$ cat src/rtl/vga_pixel_fetch.sv
// vga_pixel_fetch: tracks the visible raster position behind the sync generator,
// fetches the 160x120 framebuffer (4x4 replicated) and expands colour to 24-bit RGB.
//
// Ports:
//   vga_clk, reset       : pixel clock, synchronous active-high reset
//   hs_in, vs_in         : active-low syncs from the generator
//   blank_n_in           : 1 in the visible region
//   fb_addr, fb_rd       : synchronous-read RAM port (row*160 + col)
//   fb_data              : RAM data one clock after fb_addr/fb_rd ([1:0]=R [3:2]=G [5:4]=B)
//   vga_r/g/b            : pixel colour, 2 cycles after the inputs are sampled
//   vga_hs/vs/blank_n    : syncs delayed to stay aligned with the colour
//
// Optional build macro PIXEL_FETCH_SCANLINE_EN halves the intensity of the
// last output line of every framebuffer row (CRT scanline look).

module vga_pixel_fetch #(
  parameter int H_PIXELS   = 160,
  parameter int V_PIXELS   = 120,
  parameter int SCALE_LOG2 = 2,
  parameter int ADDR_W     = 15
) (
  input  logic              vga_clk,
  input  logic              reset,
  input  logic              hs_in,
  input  logic              vs_in,
  input  logic              blank_n_in,
  output logic [ADDR_W-1:0] fb_addr,
  output logic              fb_rd,
  input  logic [7:0]        fb_data,
  output logic [7:0]        vga_r,
  output logic [7:0]        vga_g,
  output logic [7:0]        vga_b,
  output logic              vga_hs,
  output logic              vga_vs,
  output logic              vga_blank_n
);

  localparam logic [7:0] COL_MAX = 8'(H_PIXELS - 1);
  localparam logic [6:0] ROW_MAX = 7'(V_PIXELS - 1);
  localparam logic [ADDR_W-1:0] LINE_STEP = ADDR_W'(H_PIXELS);
  localparam logic [ADDR_W-1:0] BASE_MAX =
    ADDR_W'((V_PIXELS - 1) * H_PIXELS);
  localparam logic [SCALE_LOG2-1:0] SUB_MAX = '1;
  localparam logic [SCALE_LOG2-1:0] SUB_ONE = SCALE_LOG2'(1);

  function automatic logic [7:0] expand(input logic [1:0] c);
    return {c, c, c, c};
  endfunction

  // Position tracking
  logic                  frame_lock_q, frame_lock_d;
  logic [SCALE_LOG2-1:0] x_sub_q, x_sub_d;
  logic [7:0]            col_q, col_d;
  logic [SCALE_LOG2-1:0] y_sub_q, y_sub_d;
  logic [6:0]            row_q, row_d;
  logic [ADDR_W-1:0]     line_base_q, line_base_d;
  logic                  blank_d_q, blank_d_d;

  // Fetch stage
  logic [ADDR_W-1:0]     fb_addr_q, fb_addr_d;
  logic                  fb_rd_q, fb_rd_d;

  // Data stage: carries "this pixel was fetched" alongside the RAM latency
  logic                  rd_p_q, rd_p_d;

  // Sync delay line, two deep ahead of the output register
  logic                  hs1_q, hs1_d, hs2_q, hs2_d;
  logic                  vs1_q, vs1_d, vs2_q, vs2_d;
  logic                  bn1_q, bn1_d, bn2_q, bn2_d;

  // Output register
  logic [7:0]            vga_r_q, vga_r_d;
  logic [7:0]            vga_g_q, vga_g_d;
  logic [7:0]            vga_b_q, vga_b_d;
  logic                  vga_hs_q, vga_hs_d;
  logic                  vga_vs_q, vga_vs_d;
  logic                  vga_blank_n_q, vga_blank_n_d;

`ifdef PIXEL_FETCH_SCANLINE_EN
  logic                  dim1_q, dim1_d, dim2_q, dim2_d;
`endif

  logic                  blank_fall;
  logic                  unused_fb_bits;

  assign unused_fb_bits = ^fb_data[7:6];
  assign blank_fall     = blank_d_q & ~blank_n_in;

  always_comb begin
    frame_lock_d  = frame_lock_q;
    x_sub_d       = x_sub_q;
    col_d         = col_q;
    y_sub_d       = y_sub_q;
    row_d         = row_q;
    line_base_d   = line_base_q;
    blank_d_d     = blank_n_in;

    frame_lock_d  = frame_lock_q | ~vs_in;

    // Horizontal: replicate each column over 2**SCALE_LOG2 pixels
    if (!blank_n_in) begin
      x_sub_d = '0;
      col_d   = '0;
    end else begin
      x_sub_d = x_sub_q + SUB_ONE;
      if (x_sub_q == SUB_MAX && col_q != COL_MAX) begin
        col_d = col_q + 8'd1;
      end
    end

    // Vertical: vsync clear wins over an end-of-line on the same cycle
    unique case (1'b1)
      !vs_in: begin
        y_sub_d     = '0;
        row_d       = '0;
        line_base_d = '0;
      end
      vs_in && blank_fall: begin
        y_sub_d = y_sub_q + SUB_ONE;
        if (y_sub_q == SUB_MAX && row_q != ROW_MAX) begin
          row_d = row_q + 7'd1;
        end
        if (y_sub_q == SUB_MAX && line_base_q != BASE_MAX) begin
          line_base_d = line_base_q + LINE_STEP;
        end
      end
      default: ;
    endcase

    fb_addr_d = line_base_q + ADDR_W'(col_q);
    fb_rd_d   = frame_lock_d & blank_n_in;

    rd_p_d = fb_rd_q;

    hs1_d = hs_in;
    vs1_d = vs_in;
    bn1_d = blank_n_in;
    hs2_d = hs1_q;
    vs2_d = vs1_q;
    bn2_d = bn1_q;

    vga_hs_d      = hs2_q;
    vga_vs_d      = vs2_q;
    vga_blank_n_d = bn2_q;

    // rd_p_q is only set for locked, visible pixels, so it also blacks
    // out blanking and unlocked frames.
    vga_r_d = '0;
    vga_g_d = '0;
    vga_b_d = '0;
    if (rd_p_q) begin
      vga_r_d = expand(fb_data[1:0]);
      vga_g_d = expand(fb_data[3:2]);
      vga_b_d = expand(fb_data[5:4]);
    end

`ifdef PIXEL_FETCH_SCANLINE_EN
    dim1_d = (y_sub_q == SUB_MAX);
    dim2_d = dim1_q;
    if (dim2_q) begin
      vga_r_d = vga_r_d >> 1;
      vga_g_d = vga_g_d >> 1;
      vga_b_d = vga_b_d >> 1;
    end
`endif
  end

  always_ff @(posedge vga_clk) begin
    if (reset) begin
      frame_lock_q  <= 1'b0;
      x_sub_q       <= '0;
      col_q         <= '0;
      y_sub_q       <= '0;
      row_q         <= '0;
      line_base_q   <= '0;
      blank_d_q     <= 1'b0;
      fb_addr_q     <= '0;
      fb_rd_q       <= 1'b0;
      rd_p_q        <= 1'b0;
      hs1_q         <= 1'b1;
      vs1_q         <= 1'b1;
      bn1_q         <= 1'b0;
      hs2_q         <= 1'b1;
      vs2_q         <= 1'b1;
      bn2_q         <= 1'b0;
      vga_r_q       <= '0;
      vga_g_q       <= '0;
      vga_b_q       <= '0;
      vga_hs_q      <= 1'b1;
      vga_vs_q      <= 1'b1;
      vga_blank_n_q <= 1'b0;
`ifdef PIXEL_FETCH_SCANLINE_EN
      dim1_q        <= 1'b0;
      dim2_q        <= 1'b0;
`endif
    end else begin
      frame_lock_q  <= frame_lock_d;
      x_sub_q       <= x_sub_d;
      col_q         <= col_d;
      y_sub_q       <= y_sub_d;
      row_q         <= row_d;
      line_base_q   <= line_base_d;
      blank_d_q     <= blank_d_d;
      fb_addr_q     <= fb_addr_d;
      fb_rd_q       <= fb_rd_d;
      rd_p_q        <= rd_p_d;
      hs1_q         <= hs1_d;
      vs1_q         <= vs1_d;
      bn1_q         <= bn1_d;
      hs2_q         <= hs2_d;
      vs2_q         <= vs2_d;
      bn2_q         <= bn2_d;
      vga_r_q       <= vga_r_d;
      vga_g_q       <= vga_g_d;
      vga_b_q       <= vga_b_d;
      vga_hs_q      <= vga_hs_d;
      vga_vs_q      <= vga_vs_d;
      vga_blank_n_q <= vga_blank_n_d;
`ifdef PIXEL_FETCH_SCANLINE_EN
      dim1_q        <= dim1_d;
      dim2_q        <= dim2_d;
`endif
    end
  end

  assign fb_addr     = fb_addr_q;
  assign fb_rd       = fb_rd_q;
  assign vga_r       = vga_r_q;
  assign vga_g       = vga_g_q;
  assign vga_b       = vga_b_q;
  assign vga_hs      = vga_hs_q;
  assign vga_vs      = vga_vs_q;
  assign vga_blank_n = vga_blank_n_q;

endmodule
$ cat config.mk
export PLATFORM = ihp-sg13g2
export DESIGN_NAME = vga_pixel_fetch
export DESIGN_NICKNAME = d
export VERILOG_FILES = /design/src/rtl/vga_pixel_fetch.sv
export SDC_FILE = /design/constraint.sdc
export NUM_CORES = 1
export LEC_CHECK = 0
export BUFFER_PORTS_ARGS = -buffer_cell sg13g2_buf_2
export CAP_MARGIN = 5
export CORE_ASPECT_RATIO = 1.75
export CORE_UTILIZATION = 58
export DETAILED_ROUTE_END_ITERATION = 6
export PLACE_DENSITY = 0.86
export SYNTH_ARGS = -nofsm -noshare
export SYNTH_HDL_FRONTEND = slang
export SYNTH_SLANG_ARGS = --single-unit
$ cat constraint.sdc
create_clock -name vga_clk -period 2.77 [get_ports vga_clk]
set_input_delay 0 -clock vga_clk [delete_from_list [all_inputs] [get_ports vga_clk]]
set_output_delay 0 -clock vga_clk [all_outputs]
set_load 0.02 [all_outputs]
; ---- Yosys cells after proc, flatten, opt, wreduce, memory -nomap -nowiden
; Cells that the tools add are included.
[word_totals]
regBits = 78
input_bits = 13
[op_classes]
add_sub_neg = 5
reduce_logical = 8
bitwise_logic = 6
muxes = 3
n_eq_ne = 5
[ops]
columns = operator, count
row1 = one-hot mux 15 bit (2 select lines), 1
row2 = adder 15 x 8 -> 15 bit, 1
row3 = adder 15 x 8 -> 15 bit (second input constant), 1
row4 = two-way mux 15 bit, 1
row5 = inequality test 15 bit (second input constant), 1
row6 = adder 8 x 1 -> 8 bit (second input constant), 1
row7 = inequality test 8 bit (second input constant), 1
row8 = adder 2 x 1 -> 2 bit (second input constant), 2
row9 = == test 2 bit (second input constant), 2
row10 = one-hot mux 2 bit (2 select lines), 1
row11 = OR reduction 2 bit, 2
row12 = logical AND 1 bit, 3
row13 = inverter 1 bit, 3
row14 = AND 1 bit, 2
row15 = inequality test 2 x 1 -> 1 bit (second input constant), 1
row16 = AND reduction 2 bit, 1
row17 = nonzero test 2 bit, 1
row18 = zero test 1 bit, 1
row19 = OR 1 bit, 1

; ---- Longest topological paths before layout
; Gate-level depths: netlist (run 1).
[logic_depth]
word_depth = 5
mapped_depth = 7

; ---- Least setup slack after synthesis (run 1)
; Ideal clock, no wire load.
[synth_timing]
path_type = flip-flop to flip-flop
from = register bn1_q (netlist name)
to = register line_base_q[10]
setup_ns = 0.118
n_path_buf = 0
t_arrival_ns = 0.985
t_required_ns = 2.652
path_stages_with_launch = 6
path_slack_ns = 1.667
cell_sequence = dfrbpq_1 -> nor2b_2 -> nand3_1 -> a221oi_1 -> nand3_1 -> mux2_1
[synth_rtl]
columns = element, line
row1 = to (signal assigned), 202  ; line_base_q <= line_base_d;
row2 = to (decl), 56  ; logic [ADDR_W-1:0] line_base_q, line_base_d;

; ---- Worst setup path after layout (run 1)
[layout_timing]
from = register line_base_q[5]
to = register line_base_q[13]
[layout_via]
elab_chain_len = 4
word_cells_on_any_way = 7
cone_classes = 1 x add/sub / 2 x eq/ne / 2 x mux / 2 x reduce/logical
[layout_rtl]
columns = element
row1 = branches (longest 4 deep; another with adder 15 x 8 -> 15 bit)
; Several ways; the timed one is not identified. The select of a mux whose other input is x is not followed.
; A chain may end at the register's enable or synchronous reset.

==> impl_metrics.ini, run 1 <==
[cts]
ctsHoldBuffers = 11
clkSinkCount = 55
clk_latency_ns = 0.24
cts_made_buffers = 9
clockRootBuffer = buf_4
htree_levels = 3
clk_pin_slew_worst_paths_ns = 0.05
cts_setup_buffers = 0
cts_buffer_depth = 2
cts_tree = done
post_cts_resized = 0

[placement]
placed_cells = 334
dpl.hpwl_mm = 5.38
port_buffers = 53
gp_congestion = 0.540

[job]
maxCapViolCount = 0

[pwr]
p_leak_nw = 148
p_per_area_nw_per_um2 = 255
irDropWorstVdd_mv = 2.51

[global_route]
overflow = 0
antenna_found_initial = 0
grt_first_pass_wirelength_mm = 11.6
grt_util_all_layers_pct = 7.22
grt_max_degree = 9
grt_pass1_vias = 1710

[critical_path]
reg2reg_depth = 7
crit_path_start = line_base_q[5]$_SDFFE_PP0P_
worstSetupPathType = reg -> reg
critPathCaptureType = register
startpoint_type = register
r2r-start = line_base_q[5]$_SDFFE_PP0P_
cp_data_arrival_time_ns = 1.87
cp_max_fo = 7
cp.required_ns = 2.89

[timing]
setup_viol_count_final = 0
fmax_mhz = 570
finalHoldViolCount = 0
slew_headroom_pct = 83.5
rsz0062_at_grt = no
worst_pin_slew_ns = 0.414
finalCritPeriodShare_pct = 63.3
drv_slew = 0
fin_crit_ns = 1.75
fanout_violations = 0
skew_ns = 0.00683
setup-tns-final_ns = 0

[die]
die_x_um = 101
fp.coreArea_sq_um = 7460
fp-row-count = 30
die_height_um = 151
die_area_sq_um = 15300
io_pins = 56
initial_utilization_pct = 59.9
tap_cells = 0

[routing]
drtIter0Drc = 119
vias_per_cell = 5.15
num_vias = 1827
wl_mm = 7.53
top_layer = Metal4
wl_metal4_um = 228
dr.pass1.iters = 4
wl_metal3_mm = 2.63
drt-metal2-wl_mm = 4.68
drc = 0
wl_per_cell_um = 21.2
postRouteAntennaNets = 0

[layout]
syn_to_final_growth_pct = 23.6
stdcell_count = 355
most-common-layout-cells = 55 x dfrbpq_1, 55 x tiehi, 53 x buf_2, 38 x nor2_1, 18 x xnor2_1
nets = 369
diodes = 0
drive_above_1_share_pct = 17.7

[yosys]
synth_warnings = 1
post_synth_num_cell_types = 26
netlist_area_sq_um = 4470
synth-seq-cells = 55
avgSynthCellArea_sq_um = 18.2
ys_seq_area_share_pct = 60.3
synthCells = 245

[hold_path]
hold_class = reg -> reg
min_path_cells = 1
hold_start = bn2_q$_SDFF_PP0_

[run_status]
outcome = completed
==> synthesized netlist by cell type, drive strengths merged <==
master | instances | area, sq um
mux2 | 4 | 72.6
nand4 | 1 | 10.9
nand2b | 7 | 63.5
nand3 | 8 | 72.6
or2 | 6 | 54.4
nor3 | 12 | 109
xor2 | 4 | 58.1
nor2b | 11 | 103
nand2 | 11 | 79.8
nor2 | 38 | 276
and3 | 1 | 12.7
buf | 27 | 201
a21oi | 7 | 63.5
a21o | 2 | 25.4
nor4 | 6 | 65.3
xnor2 | 18 | 261
tiehi | 1 | 7.26
inv | 8 | 43.5
a221oi | 3 | 43.5
and2 | 8 | 72.6
nand3b | 2 | 25.4
o21ai | 4 | 36.3
or3 | 1 | 12.7
dfrbpq | 55 | 2690
==> through the flow <==
| stage | utilization (%) | hold WS, ns | worst slack (ns) | total power [W] | instance area [sq um] |
|---|---|---|---|---|---|
| 2_1_floorplan | - | 0.0865 | 1.67 | 0.00111 | 4860 |
| 3_3_place_gp | 69.8 | 0.151 | 1.50 | 0.00113 | 5200 |
| 3_5_place_dp | 69.8 | 0.151 | 1.47 | 0.00113 | 5200 |
| 4_1_cts | 74.0 | 0.270 | 1.10 | 0.00141 | 5520 |
| 5_1_grt | 74.0 | 0.265 | 0.889 | 0.00145 | 5520 |
| 6_report | 74.0 | 0.265 | 1.02 | 0.00141 | 5520 |
==> cell families (layout without fill, tap and decap cells) <==
kind of cell / after synthesis / after routing / synth area share, %
muxes: 4 / 4 / 1.63
DFF: 55 / 55 / 60.3
AOI/OAI and AO/OA: 16 / 16 / 3.78
xor gates and xnor gates: 22 / 22 / 7.15
and+or+nand+nor: 112 / 112 / 21.5
buffers and inverters: 35 / 91 / 5.49
other: 1 / 55 / 0.163
==> final cells by class <==
cell class	count	area (sq um)
Tie cell	55	399
Multi-Input combinational cell	154	1520
Inverter	8	43.5
Fill cell	338	1940
Clock buffer	9	131
Clock inverter	1	5.44
Sequential cell	55	2690
Timing Repair Buffer	73	726
==> power breakdown <==
part | internal (W) | switching (W)
clock network | 0.000121 | 0.000161
registers | 0.00107 | 0.00000300
logic | 0.0000207 | 0.0000290
total | 0.00121 | 0.000193
==> routing by layer <==
| layer | vias to the layer above | track usage, % |
|---|---|---|
| Metal5 | - | 0 |
| Metal2 | 788 | 22.9 |
| Metal1 | 996 | - |
| Metal3 | 43 | 8.36 |
| Metal4 | 0 | 0.134 |
==> flip-flops by register name, summed over array words and instances (netlist names), 2 cells and up <==
signal and count:
col_q 8, fb_addr 15, line_base_q 10, vga_b 2, vga_g 2, vga_r 2
x_sub_q 2, y_sub_q 2
==> critical path, cell delays in order, from the launching register on <==
cell and delay (ns):
dfrbpq_1 0.21, buf_1 0.16, nand2_1 0.10, nor4_1 0.25, a21oi_1 0.23, o21ai_1 0.17
a221oi_1 0.12, dlygate4sd3_1 0.40
==> path summary, 6_finish.rpt <==
kind / end / slack (ns)
hold reg to reg: vga_blank_n$_SDFF_PP0_ / 0.27
setup / recovery: line_base_q[13]$_SDFFE_PP0P_ / 1.02
hold / removal: vga_blank_n$_SDFF_PP0_ / 0.27
setup reg to reg: line_base_q[13]$_SDFFE_PP0P_ / 1.02
Power figures use the tool's default switching activity.
==> inputs of run 2 (changes only) <==
CORE_UTILIZATION = 54   (was 58)
PLACE_DENSITY = 0.81   (was 0.86)
clock period = 1.8 ns   (was 2.77 ns; I/O delays follow)
==> run 2 against run 1 <==
Against the previous run:
- critical path depth stayed put
- first-iteration DRC count is 27% lower
- non-clock buffer count stayed put
- die area is 5.2% higher
- hold slack worse by 0.0017 ns
- sequential power is 54% higher
- final area is 0.30% higher
- critical path type unchanged
- critical endpoint unchanged
- largest power group unchanged
- highest routed layer unchanged
==> impl_metrics.ini, run 2 (same netlist as run 1, synthesis figures left out) <==
[layout]
drive_above_1_share_pct = 18.3
diodes = 0
nets = 369
stdcell_area_sq_um = 5530
largest_reg_flops = 15
most-common-layout-cells = 55 x dfrbpq_1, 55 x tiehi, 53 x buf_2, 38 x nor2_1, 18 x xnor2_1
fillCellCount = 374
syn_to_final_growth_pct = 23.9

[global_route]
overflow = 0
grt_first_pass_wirelength_mm = 10.9
antenna_found_initial = 0
grt_util_all_layers_pct = 6.21
grt_pass1_vias = 1757
grt_max_degree = 9

[cts]
clkSinkCount = 55
cts_made_buffers = 9
cts_setup_buffers = 0
clk_pin_slew_worst_paths_ns = 0.05
clockRootBuffer = buf_4
cts_tree = done
clk_latency_ns = 0.23
cts_buffer_depth = 2
htree_levels = 3

[critical_path]
cp_data_arrival_time_ns = 1.73
path_cells = buf_1 > nand2_1 > nor4_2 > a21o_1 > nand2_1 > a221oi_1 > dlygate4sd3_1
reg2reg_depth = 7
slowest_stage = dlygate4sd3_1
cpMostUsedCell = nand2_1
crit_cells = 7
path_delay_family = buffers and inverters
critPathCaptureType = register
crit_buf_inv = 2
startpoint_type = register
slowest_delay_ns = 0.39
cp.required_ns = 1.92
cp_max_fo = 6
worstSetupPathType = reg -> reg

[routing]
num_vias = 1724
dr.pass1.iters = 4
vias_per_cell = 4.86
wl_mm = 6.72
postRouteAntennaNets = 0
drtIter0Drc = 87
drc = 0
wl_per_cell_um = 18.9

[pwr]
power_w = 0.00216
irDropWorstVdd_mv = 1.83
p_per_area_nw_per_um2 = 390
p_leak_nw = 181

[timing]
finalCritPeriodShare_pct = 89.3
skew_ns = 0.00455
drv_slew = 0
hold_slack_ns = 0.263
worst_pin_slew_ns = 0.455
fin_crit_ns = 1.61
slew_headroom_pct = 81.8
fmax_mhz = 622
setup_viol_count_final = 0
finalHoldViolCount = 0
rsz0062_at_grt = no
setup-tns-final_ns = 0
fanout_violations = 0

[placement]
dpl.hpwl_mm = 5.22
dpl-instance-area_sq_um = 5200
gp_congestion = 0.460
port_buffers = 53

[die]
die_height_um = 155
fp.coreArea_sq_um = 7990
initial_utilization_pct = 55.9
die_area_sq_um = 16100
tap_cells = 0
die_x_um = 104
io_pins = 56
fp-row-count = 31

[hold_path]
hold_class = reg -> reg
min_path_cells = 1

[run_status]
outcome = completed

[job]
maxCapViolCount = 0
run 2: cell count changes in the layout (fill, tap and decap cells not counted):
cell	change
a21oi_1	-1
a21oi_2	+1
nor4_1	-1
nor4_2	+1
run 2: final cells by class:
cell class	count	area [sq um]	share of cell area [%]
Tie cell	55	399	7.21
Clock buffer	9	131	2.36
Sequential cell	55	2690	48.7
Clock inverter	1	5.44	0.0984
Multi-Input combinational cell	154	1530	27.7
Inverter	8	43.5	0.787
Timing Repair Buffer	73	726	13.1
run 2: routing by layer:
layer | track usage [%] | wire length [um] | vias to the layer above
Metal1 | - | - | 990
Metal2 | 18.2 | 3990 | 706
Metal3 | 8.03 | 2600 | 28
Metal4 | 0 | 136 | 0
Metal5 | 0 | 0 | -
run 2: what timing repair did:
| action | CTS | global route |
|---|---|---|
| hold endpoints to repair | 13 | 0 |
| hold buffers | 11 | 0 |
| gates resized for setup | 0 | 2 |
| setup endpoints to repair | 0 | 1 |
run 2: through the flow:
stage	util (%)	std cells	setup slack (ns)
6_report	69.3	355	0.192
2_1_floorplan	-	299	0.697
3_5_place_dp	65.1	334	0.513
4_1_cts	69.1	355	0.161
3_3_place_gp	65.1	334	0.543
5_1_grt	69.3	355	0.0928
run 2: final timing paths:
check / start / end / slack, ns
worst max-delay path: line_base_q[5]$_SDFFE_PP0P_ / line_base_q[13]$_SDFFE_PP0P_ / 0.19
worst min-delay path: bn2_q$_SDFF_PP0_ / vga_blank_n$_SDFF_PP0_ / 0.26
worst max register to register: line_base_q[5]$_SDFFE_PP0P_ / line_base_q[13]$_SDFFE_PP0P_ / 0.19
worst min register to register: bn2_q$_SDFF_PP0_ / vga_blank_n$_SDFF_PP0_ / 0.26
run 2: power breakdown:
group	internal (W)	switching [W]
combinational	0.0000319	0.0000424
sequential	0.00165	0.00000425
clock	0.000186	0.000242
==> inputs of run 3 (changes only) <==
==> constraint.sdc (replaced) <==
create_clock -name vga_clk -period 1.8 [get_ports vga_clk]
set_input_delay 0.09 -clock vga_clk [delete_from_list [all_inputs] [get_ports vga_clk]]
set_output_delay 0.09 -clock vga_clk [all_outputs]
set_load 0.02 [all_outputs]
==> run 3 against run 2 <==
Against the previous run:
- total power decreased by 0.30%
- critical path depth shrank 2
- global-route usage is 0.16 points higher
- cell count shrank 0.85%
- routed wire length grew 1.2%
- die area is the same
- sequential share of layout area is 0.58 points higher
- worst setup slack gained 0.29 ns
- final area shrank 1.2%
- clock power fell by 0.9%
- sequential cell count unchanged
- largest cell class unchanged
- highest routed layer unchanged
==> impl_metrics.ini, run 3 (same netlist as run 1, synthesis figures left out) <==
[die]
tap_cells = 0
die_area_sq_um = 16100
io_pins = 56
fp.coreArea_sq_um = 7990
die_height_um = 155
die_x_um = 104
initial_utilization_pct = 55.9
fp-row-count = 31

[layout]
seqCellArea_sq_um = 2690
nets = 366
most-common-layout-cells = 55 x dfrbpq_1, 55 x tiehi, 53 x buf_2, 38 x nor2_1, 18 x xnor2_1
syn_to_final_growth_pct = 22.5
stdcell_area_sq_um = 5470
multi_input_area_sq_um = 1520
largest_reg_flops = 15
diodes = 0
fillCellCount = 374
drive_above_1_share_pct = 17.9
stdcell_count = 352

[cts]
post_cts_resized = 0
cts_setup_buffers = 0
clockRootBuffer = buf_4
clk_pin_slew_worst_paths_ns = 0.05
clk_latency_ns = 0.23
cts_tree = done
clkSinkCount = 55
cts_buffer_depth = 2
cts_made_buffers = 9
htree_levels = 3

[critical_path]
startpoint_type = register
critPathCaptureType = register
crit_path_start = bn1_q$_SDFF_PP0_
cp-endpoint = line_base_q[10]$_SDFFE_PP0P_
reg2reg_depth = 5
worstSetupPathType = reg -> reg
r2r-start = bn1_q$_SDFF_PP0_
cp.required_ns = 1.92
r2r-end = line_base_q[10]$_SDFFE_PP0P_
rrSetupSlack_ns = 0.48
cp_max_fo = 4
cp_data_arrival_time_ns = 1.43

[placement]
gp_congestion = 0.460
place_worst_setup_slack_ns = 0.498
port_buffers = 53
dpl.hpwl_mm = 5.30
placed_cells = 334
dpl-instance-area_sq_um = 5200

[global_route]
antenna_found_initial = 0
grt_util_all_layers_pct = 6.37
overflow = 0
grt_first_pass_wirelength_mm = 11.0
grt_max_degree = 9
grt_pass1_vias = 1696

[timing]
rsz0062_at_grt = no
fmax_mhz = 758
fin_ws_ns = 0.480
fanout_violations = 0
worst_pin_slew_ns = 0.437
drv_slew = 0
slew_headroom_pct = 82.6
setup_viol_count_final = 0
finalHoldViolCount = 0
finalCritPeriodShare_pct = 73.3
skew_ns = 0.00576
fin_crit_ns = 1.32
setup-tns-final_ns = 0

[routing]
drtIter0Drc = 158
wl_mm = 6.81
postRouteAntennaNets = 0
drc = 0
wl_per_cell_um = 19.3
vias_per_cell = 4.90
dr.pass1.iters = 4
num_vias = 1725

[pwr]
p_leak_nw = 187
power_w = 0.00215
irDropWorstVdd_mv = 2.99
p_per_area_nw_per_um2 = 393

[hold_path]
min_path_cells = 2
hold_class = in -> reg

[job]
maxCapViolCount = 0

[run_status]
outcome = completed
run 3: area by class of cell:
cell class                      instances  share of cell area [%]
Clock buffer                            9                    2.39
Clock inverter                          1                  0.0995
Inverter                                8                   0.796
Multi-Input combinational cell        154                    27.8
Sequential cell                        55                    49.3
Tie cell                               55                    7.30
Timing Repair Buffer                   70                    12.4
run 3: layer usage:
metal	track usage, %	routed length, um	vias up
Metal3	7.94	2590	36
Metal5	0	0	-
Metal1	-	-	981
Metal4	0	206	0
Metal2	19.0	4010	708
run 3: worst min-delay path by stage:
| stage | from | end |
|---|---|---|
| global route | vs_in | vs1_q$_SDFF_PP1_ |
| CTS | reset | line_base_q[13]$_SDFFE_PP0P_ |
| detailed placement | fb_data[1] | vga_r[5]$_SDFF_PP0_ |
| floorplan | fb_data[5] | vga_b[5]$_SDFF_PP0_ |
| global placement | fb_data[5] | vga_b[5]$_SDFF_PP0_ |
| finish | vs_in | vs1_q$_SDFF_PP1_ |
run 3: worst max-delay path: stages, from the launching register on:
cell and delay [ns]:
dfrbpq_1 0.19, nor2b_2 0.17, nand3_1 0.19, a221oi_1 0.34, nand3_1 0.16, mux2_1 0.15
run 3: power breakdown:
group	switching, W	internal [W]
logic	0.0000418	0.0000296
clock network	0.000238	0.000186
registers	0.00000446	0.00165
run 3: per-stage QoR:
stage / hold WS, ns / utilization, %
6_report: 0.0907 / 68.5
5_1_grt: 0.0663 / 68.5
4_1_cts: 0.00289 / 68.1
3_5_place_dp: 0.243 / 65.1
3_3_place_gp: 0.240 / 65.1
2_1_floorplan: 0.177 / -
run 3: timing repair:
action / 4_1_cts / 5_1_grt
endpoints found under the hold margin: 6 / 2
endpoints found under the setup margin: 0 / 0
hold buffers: 6 / 2
